===== src/rtl/window_pkg.sv =====
// Shared types and fixed-point helpers for the window_stream block.
package window_pkg;

  typedef enum logic {
    WIN_BYPASS = 1'b0,
    WIN_TABLE  = 1'b1
  } window_mode_e;

  function automatic int unsigned unity_coef(input int unsigned frac);
    return 32'd1 << frac;
  endfunction

  // Clamp a signed value into the two's-complement range of 'width' bits.
  function automatic int sat_signed(input int value, input int unsigned width);
    int hi;
    int lo;
    hi = (1 << (width - 1)) - 1;
    lo = -(1 << (width - 1));
    if (value > hi) return hi;
    if (value < lo) return lo;
    return value;
  endfunction

endpackage


===== src/rtl/window_coef_ram.sv =====
// Per-index window coefficient table: one write port, one combinational read port.
module window_coef_ram #(
  parameter int unsigned FRAME_LEN = 8,
  parameter int unsigned COEF_W    = 8,
  parameter int unsigned COEF_FRAC = 7,
  parameter int unsigned IDX_W     = 3
) (
  input  logic              clk,
  input  logic              rst,
  input  logic              wr_en,
  input  logic [IDX_W-1:0]  wr_addr,
  input  logic [COEF_W-1:0] wr_data,
  input  logic [IDX_W-1:0]  rd_addr,
  output logic [COEF_W-1:0] rd_data
);
  import window_pkg::*;

  localparam logic [COEF_W-1:0] UNITY = COEF_W'(unity_coef(COEF_FRAC));

  logic [COEF_W-1:0] mem [FRAME_LEN];

  // Reads see the pre-write contents when addresses collide.
  assign rd_data = mem[rd_addr];

  always_ff @(posedge clk or posedge rst) begin
    if (rst) begin
      for (int i = 0; i < int'(FRAME_LEN); i++) begin
        mem[i] <= UNITY;
      end
    end else if (wr_en) begin
      mem[wr_addr] <= wr_data;
    end
  end

endmodule


===== src/rtl/window_stream.sv =====
// Streaming window multiplier: per-index coefficient, round half up, saturate,
// two-stage pipeline with valid/ready on both sides and a frame-last marker.
module window_stream #(
  parameter  int unsigned DATA_W    = 8,
  parameter  int unsigned COEF_W    = 8,
  parameter  int unsigned COEF_FRAC = 7,
  parameter  int unsigned FRAME_LEN = 8,
  localparam int unsigned IDX_W     = $clog2(FRAME_LEN)
) (
  input  logic                     clk,
  input  logic                     rst,
  input  logic                     mode,
  input  logic                     frame_clr,
  input  logic                     in_valid,
  output logic                     in_ready,
  input  logic signed [DATA_W-1:0] in_data,
  input  logic                     coef_wr_en,
  input  logic [IDX_W-1:0]         coef_wr_addr,
  input  logic [COEF_W-1:0]        coef_wr_data,
  output logic                     out_valid,
  input  logic                     out_ready,
  output logic signed [DATA_W-1:0] out_data,
  output logic                     out_last
);
  import window_pkg::*;

  localparam int unsigned P_W      = DATA_W + COEF_W + 1;
  localparam int unsigned LAST_IDX = FRAME_LEN - 1;
  localparam logic [COEF_W-1:0]     UNITY = COEF_W'(unity_coef(COEF_FRAC));
  localparam logic signed [P_W-1:0] ROUND = P_W'(unity_coef(COEF_FRAC - 1));

  logic [IDX_W-1:0]  idx;
  logic [IDX_W-1:0]  idx_use_c;
  logic [IDX_W-1:0]  idx_next_c;
  window_mode_e      mode_q;
  window_mode_e      mode_use_c;
  logic              stall_c;
  logic              accept_c;
  logic              frame_start_c;
  logic [COEF_W-1:0] tbl_rd_c;
  logic [COEF_W-1:0] coef_c;

  logic                     s1_valid;
  logic signed [DATA_W-1:0] s1_data;
  logic [COEF_W-1:0]        s1_coef;
  logic                     s1_last;

  logic signed [P_W-1:0]    a_c;
  logic signed [P_W-1:0]    b_c;
  logic signed [P_W-1:0]    p_c;
  logic signed [P_W-1:0]    r_c;
  logic signed [DATA_W-1:0] sat_c;

  assign stall_c  = out_valid & ~out_ready;
  assign in_ready = ~stall_c;
  assign accept_c = in_valid & in_ready;

  window_coef_ram #(
    .FRAME_LEN (FRAME_LEN),
    .COEF_W    (COEF_W),
    .COEF_FRAC (COEF_FRAC),
    .IDX_W     (IDX_W)
  ) u_coef_ram (
    .clk     (clk),
    .rst     (rst),
    .wr_en   (coef_wr_en),
    .wr_addr (coef_wr_addr),
    .wr_data (coef_wr_data),
    .rd_addr (idx_use_c),
    .rd_data (tbl_rd_c)
  );

  // Frame index, mode selection and coefficient lookup for the incoming sample.
  always_comb begin
    idx_use_c     = frame_clr ? '0 : idx;
    frame_start_c = (idx_use_c == '0);
    mode_use_c    = mode_q;
    idx_next_c    = idx_use_c;
    if (accept_c && frame_start_c) begin
      mode_use_c = window_mode_e'(mode);
    end
    coef_c = (mode_use_c == WIN_TABLE) ? tbl_rd_c : UNITY;
    if (accept_c) begin
      if (idx_use_c == IDX_W'(LAST_IDX)) begin
        idx_next_c = '0;
      end else begin
        idx_next_c = idx_use_c + IDX_W'(1);
      end
    end
  end

  // Signed product against a zero-extended coefficient, then round half up and clamp.
  always_comb begin
    a_c   = P_W'(s1_data);
    b_c   = P_W'({1'b0, s1_coef});
    p_c   = a_c * b_c;
    r_c   = (p_c + ROUND) >>> COEF_FRAC;
    sat_c = DATA_W'(sat_signed(int'(r_c), DATA_W));
  end

  always_ff @(posedge clk or posedge rst) begin
    if (rst) begin
      idx    <= '0;
      mode_q <= WIN_BYPASS;
    end else begin
      idx <= idx_next_c;
      if (accept_c && frame_start_c) begin
        mode_q <= window_mode_e'(mode);
      end
    end
  end

  always_ff @(posedge clk or posedge rst) begin
    if (rst) begin
      s1_valid <= 1'b0;
      s1_data  <= '0;
      s1_coef  <= '0;
      s1_last  <= 1'b0;
    end else if (!stall_c) begin
      s1_valid <= accept_c;
      if (accept_c) begin
        s1_data <= in_data;
        s1_coef <= coef_c;
        s1_last <= (idx_use_c == IDX_W'(LAST_IDX));
      end
    end
  end

  always_ff @(posedge clk or posedge rst) begin
    if (rst) begin
      out_valid <= 1'b0;
      out_data  <= '0;
      out_last  <= 1'b0;
    end else if (!stall_c) begin
      out_valid <= s1_valid;
      if (s1_valid) begin
        out_data <= sat_c;
        out_last <= s1_last;
      end
    end
  end

endmodule


===== config.mk =====
export PLATFORM = asap7
export DESIGN_NAME = window_stream
export DESIGN_NICKNAME = d
export VERILOG_FILES = /design/src/rtl/window_pkg.sv /design/src/rtl/window_coef_ram.sv /design/src/rtl/window_stream.sv
export SDC_FILE = /design/constraint.sdc
export NUM_CORES = 1
export LEC_CHECK = 0
export BUFFER_PORTS_ARGS = -buffer_cell BUFx2_ASAP7_75t_R
export CAP_MARGIN = 20
export CELL_PAD_IN_SITES_DETAIL_PLACEMENT = 0
export CELL_PAD_IN_SITES_GLOBAL_PLACEMENT = 2
export CORE_MARGIN = 1
export CORE_UTILIZATION = 35
export CORNER = BC
export DETAILED_ROUTE_END_ITERATION = 12
export PLACE_DENSITY = 0.81
export SYNTH_ARGS = -nofsm -noshare
export SYNTH_HDL_FRONTEND = slang
export SYNTH_SLANG_ARGS = --single-unit

===== constraint.sdc =====
# times in ps, capacitances in fF
create_clock -name clk -period 1400 [get_ports clk]
set_input_delay 140 -clock clk [delete_from_list [all_inputs] [get_ports clk]]
set_output_delay 140 -clock clk [all_outputs]
set_load 2 [all_outputs]

==> summary.md, run 1 <==
| Metric | Value |
|---|---|
| Status | finished, final reports clean |
| Syn-to-layout area delta | 8.96% |
| Max-capacitance violation count | 0 |
| Req. time, crit path | 1438 ps |
| Post-CTS Setup Inserts | 0 |
| Remaining Overflow, GRT | 0 |
| TritonCTS buffer count | 9 |
| Ys flop type | DFFASRHQNx1 |
| FF+latch count, synth | 96 |
| Crit-path max FO | 12 |
| CP arrival | 660 ps |
| Fmax achieved | 1.61 GHz |
| Die height | 18.9 um |
| Initial core utilization | 35.5% |
| DRT Pass-1 Iters | 3 |
| Synth unique cells | 41 |
| VDD IR max | 3.43 mV |
| Ranking of synthesized cells by area | DFFASRHQNx1 (36%), OA21x2 (9.5%), NAND2x1 (7.5%) |
| DRC | 0 |
| Clk sink count | 96 |
| Util after Layout | 38.7% |
| Worst-path clk slew | 24 ps |
| Pin count of the biggest net entering global routing | 58 |
| Final Cycle Share | 44.5% |
| TritonCTS clock tree | built |
| Post-synth top area cell | DFFASRHQNx1 |
| Startpoint types | flip-flop |
| Synth warnings | 1 |
| Placed cell area | 107 um^2 |
| Mean cell area of the mapped netlist | 0.135 um^2 |
| Die Area | 358 um^2 |
| CP endpoint kind | flip-flop |
| DP Wirelength | 1350 um |
| Count of final hold-check violations | 0 |
| Ports | 37 |
| Post-Layout Cell Count | 970 |
| Hold_buf cts | 0 |
| Gpl congestion | 0.534 |
| Setup tns final | 0 ps |
| Placed insts | 954 |
| Worst slew margin | 49.1% |
| Final setup violation count | 0 |
| Leakage | 0.0598 uW |
| Yosys top cell area share | 36.3% |
| Clk Latency, worst-skew pair | 52 ps |
| Worst slew pin tran | 163 ps |
| Detailed Route WL | 1810 um |
| Pwr Density | 8190 nW/um^2 |
| Nets@finish | 898 |
| Fillcell total | 1419 |
| Post-Syn Area | 100 um^2 |
| Vias in the first global route | 5942 |
| CTS max path bufs | 2 |
| R2r setup slk | 777 ps |
| First-pass GRT wire length | 2980 um |
| CTS root buf | BUFx4 |
| Synth async-reset ratio | 100% |
| Iter 0 DRT Violations | 122 |
| Post-DR vias/cell | 6.50 |
| I/O Buffers | 36 |
| Share of post-route cells with drive strength above 1 | 34.3% |
| Most frequent cells in the layout | DFFASRHQNx1 (96), TIEHIx1 (96), OA21x2 (93) |
| Final instance area | 109 um^2 |
| RSZ-0062 raised after global routing | no |
| Diode count | 0 |
| CORE AREA | 282 um^2 |
| Wire length per cell | 1.87 um |
| Post-CTS sizing | 0 |
| Register area share after synthesis | 36.3% |
| H-tree levels | 3 |
| Min-Delay Path Class | flip-flop to flip-flop |
| Row count | 62 |
| Cell count after synthesis | 745 |
| Tmin final | 623 ps |
| Kind of critical path | flip-flop to flip-flop |
| Setup Skew | 5.75 ps |
| Total track usage | 6.33% |
| WHS | 40.8 ps |
| Max Transition Viols Final | 0 |
| Antenna Nets Post-Route | 0 |
| Die X | 18.9 um |
| DR vias | 6301 |
-- cells by family (layout without fill, tap and decap cells) --
family / after synthesis / count (layout) / share of synthesized area (%)
buf+inv: 126 / 132 / 7.42
fa+ha+maj: 39 / 39 / 7.36
compound gates: 181 / 181 / 19.3
simple gates: 266 / 266 / 23.8
xor+xnor: 36 / 36 / 5.76
flops: 96 / 96 / 36.3
other cells: 1 / 96 / 0.0436
-- final timing paths --
check                                                 end  cells past startpoint                    from
min in group asynchronous  u_coef_ram.mem[10]$_DFFE_PP0P_                      2                     rst
max                               out_data[6]$_DFFE_PP0P_                     16  s1_data[7]$_DFFE_PP0P_
min                                   s1_last$_DFFE_PP0P_                      1     s1_last$_DFFE_PP0P_
max reg2reg                       out_data[6]$_DFFE_PP0P_                     16  s1_data[7]$_DFFE_PP0P_
min reg2reg                           s1_last$_DFFE_PP0P_                      1     s1_last$_DFFE_PP0P_
max in group asynchronous   u_coef_ram.mem[4]$_DFFE_PP0P_                      3                     rst
-- registers in the layout, indices dropped and copies added, names as in the netlist --
signal	cells
out_valid	1
mode_q	1
out_last	1
s1_last	1
s1_coef	8
u_coef_ram.mem	64
idx	3
s1_data	8
out_data	8
s1_valid	1
-- cell type report --
type	count	area (um^2)	share of cell area (%)
well taps	124	3.62	3.31
multi-input cells	522	56.4	51.6
clock inverters	6	1.31	1.20
repair buffers	37	2.71	2.48
tie cells	96	4.20	3.84
inverters	79	3.47	3.18
flip-flops and latches	96	36.4	33.3
clock buffers	10	1.15	1.05
-- power breakdown --
part	leakage (uW)	switching (uW)	internal, uW	total (uW)
registers	0.0117	28.9	126	155
logic	0.0467	319	355	674
clock network	0.00147	41.1	24.5	65.6
-- worst max-delay path: stages, from the launching register on --
cell and delay [ps]:
DFFASRHQNx1 71, INVx1 43, AND2x2 31, FAx1 48, FAx1 59, FAx1 40, INVx1 15, FAx1 70
FAx1 45, MAJx2 26, AO221x1 21, AND4x1 26, AND2x2 18, AND3x1 21, OR3x1 25, AND5x1 32
OR3x2 13
-- cell usage after synthesis, types with 6 or more instances --
cell type,n
AND2x2,54
AND3x1,6
AND4x1,9
AO21x1,41
AO221x1,7
BUFx2,37
BUFx6f,6
DFFASRHQNx1,96
FAx1,31
INVx1,79
MAJx2,8
NAND2x1,86
NOR2x1,55
OA211x2,13
OA21x2,93
OAI21x1,11
OR2x2,20
OR3x1,25
XNOR2x2,26
XOR2x2,10
-- stage by stage --
stage | power, uW | setup slack, ps
after floorplan | 787 | 829
after detailed placement | 837 | 783
after CTS | 901 | 779
final | 895 | 777
after global routing | 934 | 751
after global placement | 836 | 788
-- layer usage --
layer  share of wire, %  wire length, um  vias up  global-route usage [%]
M2                   41              748     3610                    14.6
M1                    -                -     2442                       -
M6                    0                0        0                       0
M7                    0                0        -                       0
M4                  5.0               91       35                    1.31
M3                   52              939      214                    13.5
M5                  1.8               33        0                    1.29
Power figures use the tool's default switching activity.
==> run 2: changes to the inputs <==
- ABC_AREA: default -> 1
- PLACE_DENSITY: 0.81 -> 0.84
- clock period: 1400 -> 540 ps (I/O delays scaled with it)
==> run 2 against run 1 <==
Against the previous run:
- maximum frequency grew 22%
- total power grew 96%
- core utilization increased by 2.1 points
- worst hold slack lost 27 ps
- cell count rose by 0.82%
- register-to-register slack got worse by 750 ps
- highest routed layer unchanged
==> summary.md, run 2 <==
| Metric | Value |
|---|---|
| Adder-Cell Fraction of Synth Area | 6.80% (-0.56 points) |
| Count of final hold-check violations | 0 (unchanged) |
| Leakage | 0.0551 uW (-8.0%) |
| Ys flop type | DFFASRHQNx1 |
| Final instance area | 109 um^2 (-0.63%) |
| H-tree levels | 3 (unchanged) |
| Detailed Route WL | 1830 um (+0.72%) |
| Pin count of the biggest net entering global routing | 58 (unchanged) |
| First-pass GRT wire length | 2930 um (-1.5%) |
| Share of post-route cells with drive strength above 1 | 20.5% (-14 points) |
| Mean cell area of the mapped netlist | 0.133 um^2 (-1.1%) |
| DRT Pass-1 Iters | 4 (+1) |
| Max Transition Viols Final | 0 (unchanged) |
| RSZ-0062 raised after global routing | no |
| DR vias | 6193 (-1.7%) |
| Kind of critical path | flip-flop to flip-flop |
| Most common cell after layout, fill and taps aside | AO21x1 |
| Total track usage | 6.63% (+0.30 points) |
| Pre-CTS setup slack | -32.8 ps (-816 ps) |
| Most frequent cells in the layout | AO21x1 (150), NOR2x1 (142), DFFASRHQNx1 (96), TIEHIx1 (96), INVx1 (79) |
| Gpl congestion | 0.553 (+3.7%) |
| CP arrival | 551 ps (-110 ps) |
| DRC | 0 (unchanged) |
| I/O Buffers | 36 (unchanged) |
| Placed cell area | 104 um^2 (-2.6%) |
| DP Wirelength | 1340 um (-1.1%) |
| Cell count after synthesis | 714 (-4.2%) |
| Setup Skew | 5.89 ps (+0.137 ps) |
| Req. time, crit path | 579 ps (-859 ps) |
| Pwr Density | 16100 nW/um^2 (+97%) |
| VDD IR max | 12.6 mV (+270%) |
| Commonest cells post-synth | AO21x1 (150), NOR2x1 (142), DFFASRHQNx1 (96), INVx1 (82), BUFx2 (36) |
| Clk Latency, worst-skew pair | 53 ps (about the same) |
| Max-capacitance violation count | 0 (unchanged) |
| Tmin final | 512 ps (-111 ps) |
| Clk sink count | 96 (unchanged) |
| Synth async-reset ratio | 100% (unchanged) |
| CTS max path bufs | 2 (unchanged) |
| Final Cycle Share | 94.8% (+50 points) |
| Max reg flops | 64 (unchanged) |
| WHS | 13.5 ps (-27.3 ps) |
| Diode count | 0 (unchanged) |
| Min-Delay Path Class | input pin to flip-flop |
| Most flop-heavy register | u_coef_ram.mem |
| Compound-gate portion of the synthesized area | 21.1% (+1.8 points) |
| Top-count cell post-synth | AO21x1 |
| Crit-path max FO | 5 (-7) |
| Fmax achieved | 1.95 GHz (+22%) |
| TritonCTS buffer count | 9 (unchanged) |
| Post-DR vias/cell | 6.33 (-2.5%) |
| Largest family of logic cells by synthesized area | compound AO/OA/AOI/OAI gates |
| Fillcell total | 1397 (-1.6%) |
| Tot Pwr | 1750 uW (+96%) |
| Vias in the first global route | 5795 (-2.5%) |
| Yosys top cell area share | 38.3% (+2.0 points) |
| CTS root buf | BUFx4 |
| Ranking of synthesized cells by area | DFFASRHQNx1 (38%), AO21x1 (14%), NOR2x1 (13%) |
| Row count | 60 (-3.2%) |
| Syn-to-layout area delta | 14.2% |
| Xor and xnor area share after synthesis | 6.46% (+0.70 points) |
| Startpoint types | flip-flop |
| Ports | 37 (unchanged) |
| Worst-path clk slew | 24 ps (about the same) |
| Register area share after synthesis | 38.3% (+2.0 points) |
| Iter 0 DRT Violations | 130 (+6.6%) |
| Die height | 18.5 um (-2.4%) |
| CORE AREA | 266 um^2 (-5.7%) |
| Antenna Nets Post-Route | 0 (unchanged) |
| Wire length per cell | 1.87 um (-0.11%) |
| Worst slew margin | 47.1% (-2.0 points) |
| Die X | 18.5 um (-2.4%) |
| Synth warnings | 1 (unchanged) |
| Worst slew pin tran | 169 ps (+6.28 ps) |
| FF+latch count, synth | 96 (unchanged) |
| Simple-Gate Fraction of Synth Area | 20.1% (-3.8 points) |
| Nets@finish | 910 (+1.3%) |
| TritonCTS clock tree | built |
| Final WS setup | 28.0 ps (-749 ps) |
| Final setup violation count | 0 (unchanged) |
| Synth unique cells | 38 (-7.3%) |
| Post-Syn Area | 95.0 um^2 (-5.2%) |
| Hold_buf cts | 0 (unchanged) |
| Die Area | 341 um^2 (-4.7%) |
| Setup tns final | 0 ps (unchanged) |
| Post-synth top area cell | DFFASRHQNx1 |
| Remaining Overflow, GRT | 0 (unchanged) |
| Initial core utilization | 35.7% (+0.18 points) |
| Status | finished, final reports clean |
| CP endpoint kind | flip-flop |
[run 2: cell families after synthesis]
logic type	Yosys count
compound gates	208
xor+xnor	38
fa+ha+maj	32
buf+inv	125
flops	96
other cells	1
simple gates	214
[run 2: stage by stage]
stage                     cells  utilization (%)
final                       978             40.8
after global routing        978             40.8
after CTS                   966             40.4
after detailed placement    944             39.1
after global placement      944             39.1
after floorplan             809                -
[run 2: final timing paths]
kind | start | to | slack, ps | cells after the start
min in group asynchronous | rst | s1_coef[7]$_DFFE_PP0P_ | 33 | 2
min reg2reg | out_data[2]$_DFFE_PP0P_ | out_data[2]$_DFFE_PP0P_ | 40 | 1
max reg2reg | s1_data[4]$_DFFE_PP0P_ | out_data[2]$_DFFE_PP0P_ | 28 | 25
min | in_data[0] | s1_data[0]$_DFFE_PP0P_ | 14 | 2
max | s1_data[4]$_DFFE_PP0P_ | out_data[2]$_DFFE_PP0P_ | 28 | 25
max in group asynchronous | rst | u_coef_ram.mem[49]$_DFFE_PP0P_ | 401 | 3
[run 2: critical path, stage by stage (launching register included)]
cell and delay (ps):
DFFASRHQNx1 54, BUFx3 20, NOR2x1 8, XOR2x2 27, XOR2x2 25, XOR2x2 27
FAx1 27, INVx1 14, FAx1 51, INVx1 12, OA21x2 19, OAI21x1 9
OAI21x1 15, INVx2 9, FAx1 23, AOI211x1 19, NOR2x1 14, NAND2x1 9
AOI21x1 13, NAND2x1 13, OAI21x1 12, XOR2x2 29, NOR2x2 14, INVx4 12
OAI21x1 10, AOI22x1 11
[run 2: cell type report]
cell class,count,area [um^2],area share (%)
Tie cell,96,4.20,3.87
Inverter,85,3.88,3.57
Timing Repair Buffer,73,5.92,5.45
Sequential cell,96,36.4,33.5
Clock inverter,7,2.08,1.92
Tap cell,120,3.50,3.22
Multi-Input combinational cell,492,51.7,47.6
Clock buffer,9,0.919,0.846
[run 2: power by group]
part / switching [uW] / leakage (uW) / total [uW] / internal (uW)
Combinational: 625 / 0.0424 / 1220 / 592
Sequential: 49.8 / 0.0112 / 365 / 315
Clock: 114 / 0.00147 / 170 / 55.7
[run 2: timing repair]
| action | 4_1_cts | 5_1_grt |
|---|---|---|
| setup buffers | 6 | 12 |
| gates resized for setup | 0 | 2 |
| setup endpoints to repair | 7 | 7 |
| pin swaps | 2 | 9 |
[run 2: layer usage]
layer | wire (um) | global-route usage [%] | vias up
M7 | 0 | 0 | -
M6 | 0 | 0 | 0
M5 | 37 | 1.68 | 0
M4 | 111 | 1.36 | 33
M3 | 929 | 13.8 | 235
M2 | 746 | 15.5 | 3536
M1 | - | - | 2389
==> run 3: changes to the inputs <==
- CORE_UTILIZATION: 35 -> 30
- PLACE_DENSITY: 0.84 -> 0.75
==> run 3 against run 2 <==
Against the previous run:
- combinational power about the same
- die area rose by 15%
- clock skew fell by 0.51 ps
- flip-flop and latch count unchanged
- wire length increased by 4.7%
- highest routed layer unchanged
==> summary.md, run 3 (same netlist as run 2, synthesis figures left out) <==
| Metric | Value |
|---|---|
| Status | finished, final reports clean |
| CP peak stage delay | 52 ps (-2 ps) |
| Pwr Density | 16100 nW/um^2 (-0.35%) |
| Sw power | 790 uW (about the same) |
| Die X | 19.8 um (+7.1%) |
| Final Cycle Share | 95.7% (+0.86 points) |
| R2r setup slk | 23 ps (-5 ps) |
| Remaining Overflow, GRT | 0 (unchanged) |
| DP Wirelength | 1360 um (+2.0%) |
| R2R cell count | 25 (unchanged) |
| Worst slew pin tran | 174 ps (+5.20 ps) |
| Min-Delay Path Class | input pin to flip-flop |
| Max Transition Viols Final | 0 (unchanged) |
| Sw Ratio | 45.0% (-0.10 points) |
| Reg2reg start | s1_coef[5]$_DFFE_PP0P_ |
| Diode count | 0 (unchanged) |
| DR vias | 6175 (-0.29%) |
| Die Area | 392 um^2 (+15%) |
| Most frequent cells in the layout | AO21x1 (150), NOR2x1 (142), DFFASRHQNx1 (96), TIEHIx1 (96), INVx1 (79) |
| GR Util M3 | 12.4% (-1.4 points) |
| Max reg flops | 64 (unchanged) |
| DRC | 0 (unchanged) |
| Post-DR vias/cell | 6.21 (-2.0%) |
| Slowest CP cell | FAx1 |
| CP endpoint kind | flip-flop |
| Nets@finish | 917 (+0.77%) |
| Most common cell after layout, fill and taps aside | AO21x1 |
| CTS root buf | BUFx4 |
| TritonCTS buffer count | 9 (unchanged) |
| TritonCTS clock tree | built |
| VDD IR max | 5.34 mV (-57%) |
| CP endpoint | out_data[2]$_DFFE_PP0P_ |
| Initial core utilization | 30.5% (-5.3 points) |
| Setup Skew | 5.38 ps (-0.507 ps) |
| Clk sink count | 96 (unchanged) |
| First-pass GRT wire length | 3040 um (+3.6%) |
| Count of final hold-check violations | 0 (unchanged) |
| Total track usage | 6.13% (-0.51 points) |
| Iter 0 DRT Violations | 130 (unchanged) |
| Ports | 37 (unchanged) |
| Detailed Route WL | 1910 um (+4.7%) |
| Seq pwr share | 20.7% (about the same) |
| Max-capacitance violation count | 0 (unchanged) |
| M4 usage | 1.34% (-0.021 points) |
| Pre-CTS setup slack | -29.5 ps (+3.25 ps) |
| Pin count of the biggest net entering global routing | 60 (+3.4%) |
| Syn-to-layout area delta | 15.0% |
| Wire length per cell | 1.92 um (+2.9%) |
| Pint | 967 uW (+0.48%) |
| Most flop-heavy register | u_coef_ram.mem |
| Tmin final | 517 ps (+4.65 ps) |
| CTS max path bufs | 2 (unchanged) |
| Gpl congestion | 0.535 (-3.3%) |
| Final WS setup | 23.4 ps (-4.65 ps) |
| H-tree levels | 3 (unchanged) |
| Fmax achieved | 1.94 GHz (-0.90%) |
| RSZ-0062 raised after global routing | yes |
| Hold_buf cts | 0 (unchanged) |
| DRT Pass-1 Iters | 3 (-1) |
| CP arrival | 555 ps (+4 ps) |
| Clock Power Share | 9.4% (-0.3 points) |
| Crit-path max FO | 5 (unchanged) |
| CP delay by family, top | adder cells |
| Vias in the first global route | 5877 (+1.4%) |
| Leakage | 0.0556 uW (+1.0%) |
| Post-Layout Cell Count | 995 (+1.7%) |
| Logic pwr share | 70.0% (+0.5 points) |
| CORE AREA | 312 um^2 (+17%) |
| Worst-path clk slew | 25 ps (about the same) |
| Worst r2r dst | out_data[2]$_DFFE_PP0P_ |
| Share of post-route cells with drive strength above 1 | 21.2% (+0.64 points) |
| Kind of critical path | flip-flop to flip-flop |
| Worst Path Buf+Inv | 5 (unchanged) |
| I/O Buffers | 36 (unchanged) |
| Worst Setup SP | s1_coef[5]$_DFFE_PP0P_ |
| M2 Track Usage GR | 14.8% (-0.72 points) |
| Startpoint types | flip-flop |
| Critical Path Stages | 25 (unchanged) |
| Req. time, crit path | 578 ps (about the same) |
| Global route hottest layer | M2 |
| Clk Latency, worst-skew pair | 52 ps (-2 ps) |
| WHS | 13.5 ps (-0.00340 ps) |
| Final setup violation count | 0 (unchanged) |
| Placed insts | 954 (+1.1%) |
| Die height | 19.8 um (+7.1%) |
| Antenna Nets Post-Route | 0 (unchanged) |
| Worst slew margin | 45.5% (-1.6 points) |
| Row count | 65 (+8.3%) |
-- run 3: changes by cell type in the layout (fill, tap and decap cells not counted) --
cell,delta
BUFx6f,+1
BUFx3,+6
CKINVDCx5p33,-1
INVx3,+1
CKINVDCx10,-1
CKINVDCx6p67,+1
INVx4,+1
INVx5,-1
-- run 3: layout make-up --
class | count | area [um^2]
Sequential cell | 96 | 36.4
Tie cell | 96 | 4.20
Clock inverter | 7 | 1.82
Multi-Input combinational cell | 492 | 51.7
Tap cell | 130 | 3.79
Inverter | 85 | 3.88
Clock buffer | 9 | 0.919
Timing Repair Buffer | 80 | 6.59
Fill cell | 1540 | 203
-- run 3: worst min-delay path by stage --
stage	start	end	slack, ps	cells past startpoint
2_1_floorplan	out_data[0]$_DFFE_PP0P_	out_data[0]$_DFFE_PP0P_	38	1
3_3_place_gp	out_data[2]$_DFFE_PP0P_	out_data[2]$_DFFE_PP0P_	40	1
3_5_place_dp	out_data[5]$_DFFE_PP0P_	out_data[5]$_DFFE_PP0P_	40	1
4_1_cts	in_data[0]	s1_data[0]$_DFFE_PP0P_	12	2
5_1_grt	in_data[0]	s1_data[0]$_DFFE_PP0P_	10	2
6_report	in_data[0]	s1_data[0]$_DFFE_PP0P_	14	2
-- run 3: layer usage --
| metal | wire, um | vias to the layer above |
|---|---|---|
| M1 | - | 2402 |
| M2 | 827 | 3551 |
| M3 | 944 | 192 |
| M4 | 100 | 30 |
| M5 | 39 | 0 |
| M6 | 0 | 0 |
| M7 | 0 | - |
-- run 3: timing repair --
action	in CTS	in global routing
setup buffers	8	17
resized for setup	0	2
pin swaps	3	15
setup endpoints to repair	7	7
-- run 3: per-stage QoR --
| step | TNS [ps] | total power (uW) | cell area (um^2) | util (%) |
|---|---|---|---|---|
| global placement | -161 | 1540 | 104 | 33.4 |
| global route | -5.25 | 1830 | 109 | 35.0 |
| CTS | 0 | 1740 | 108 | 34.6 |
| finish | 0 | 1760 | 109 | 35.0 |
| detailed placement | -185 | 1540 | 104 | 33.4 |
| floorplan | 0 | 1430 | 99.2 | - |
-- run 3: power groups by stage --
stage / registers [uW] / logic, uW / clock network, uW
2_1_floorplan: 361 / 1070 / 0
3_3_place_gp: 375 / 1170 / 0
3_5_place_dp: 374 / 1160 / 0
4_1_cts: 364 / 1200 / 168
5_1_grt: 368 / 1290 / 175
6_report: 363 / 1230 / 165
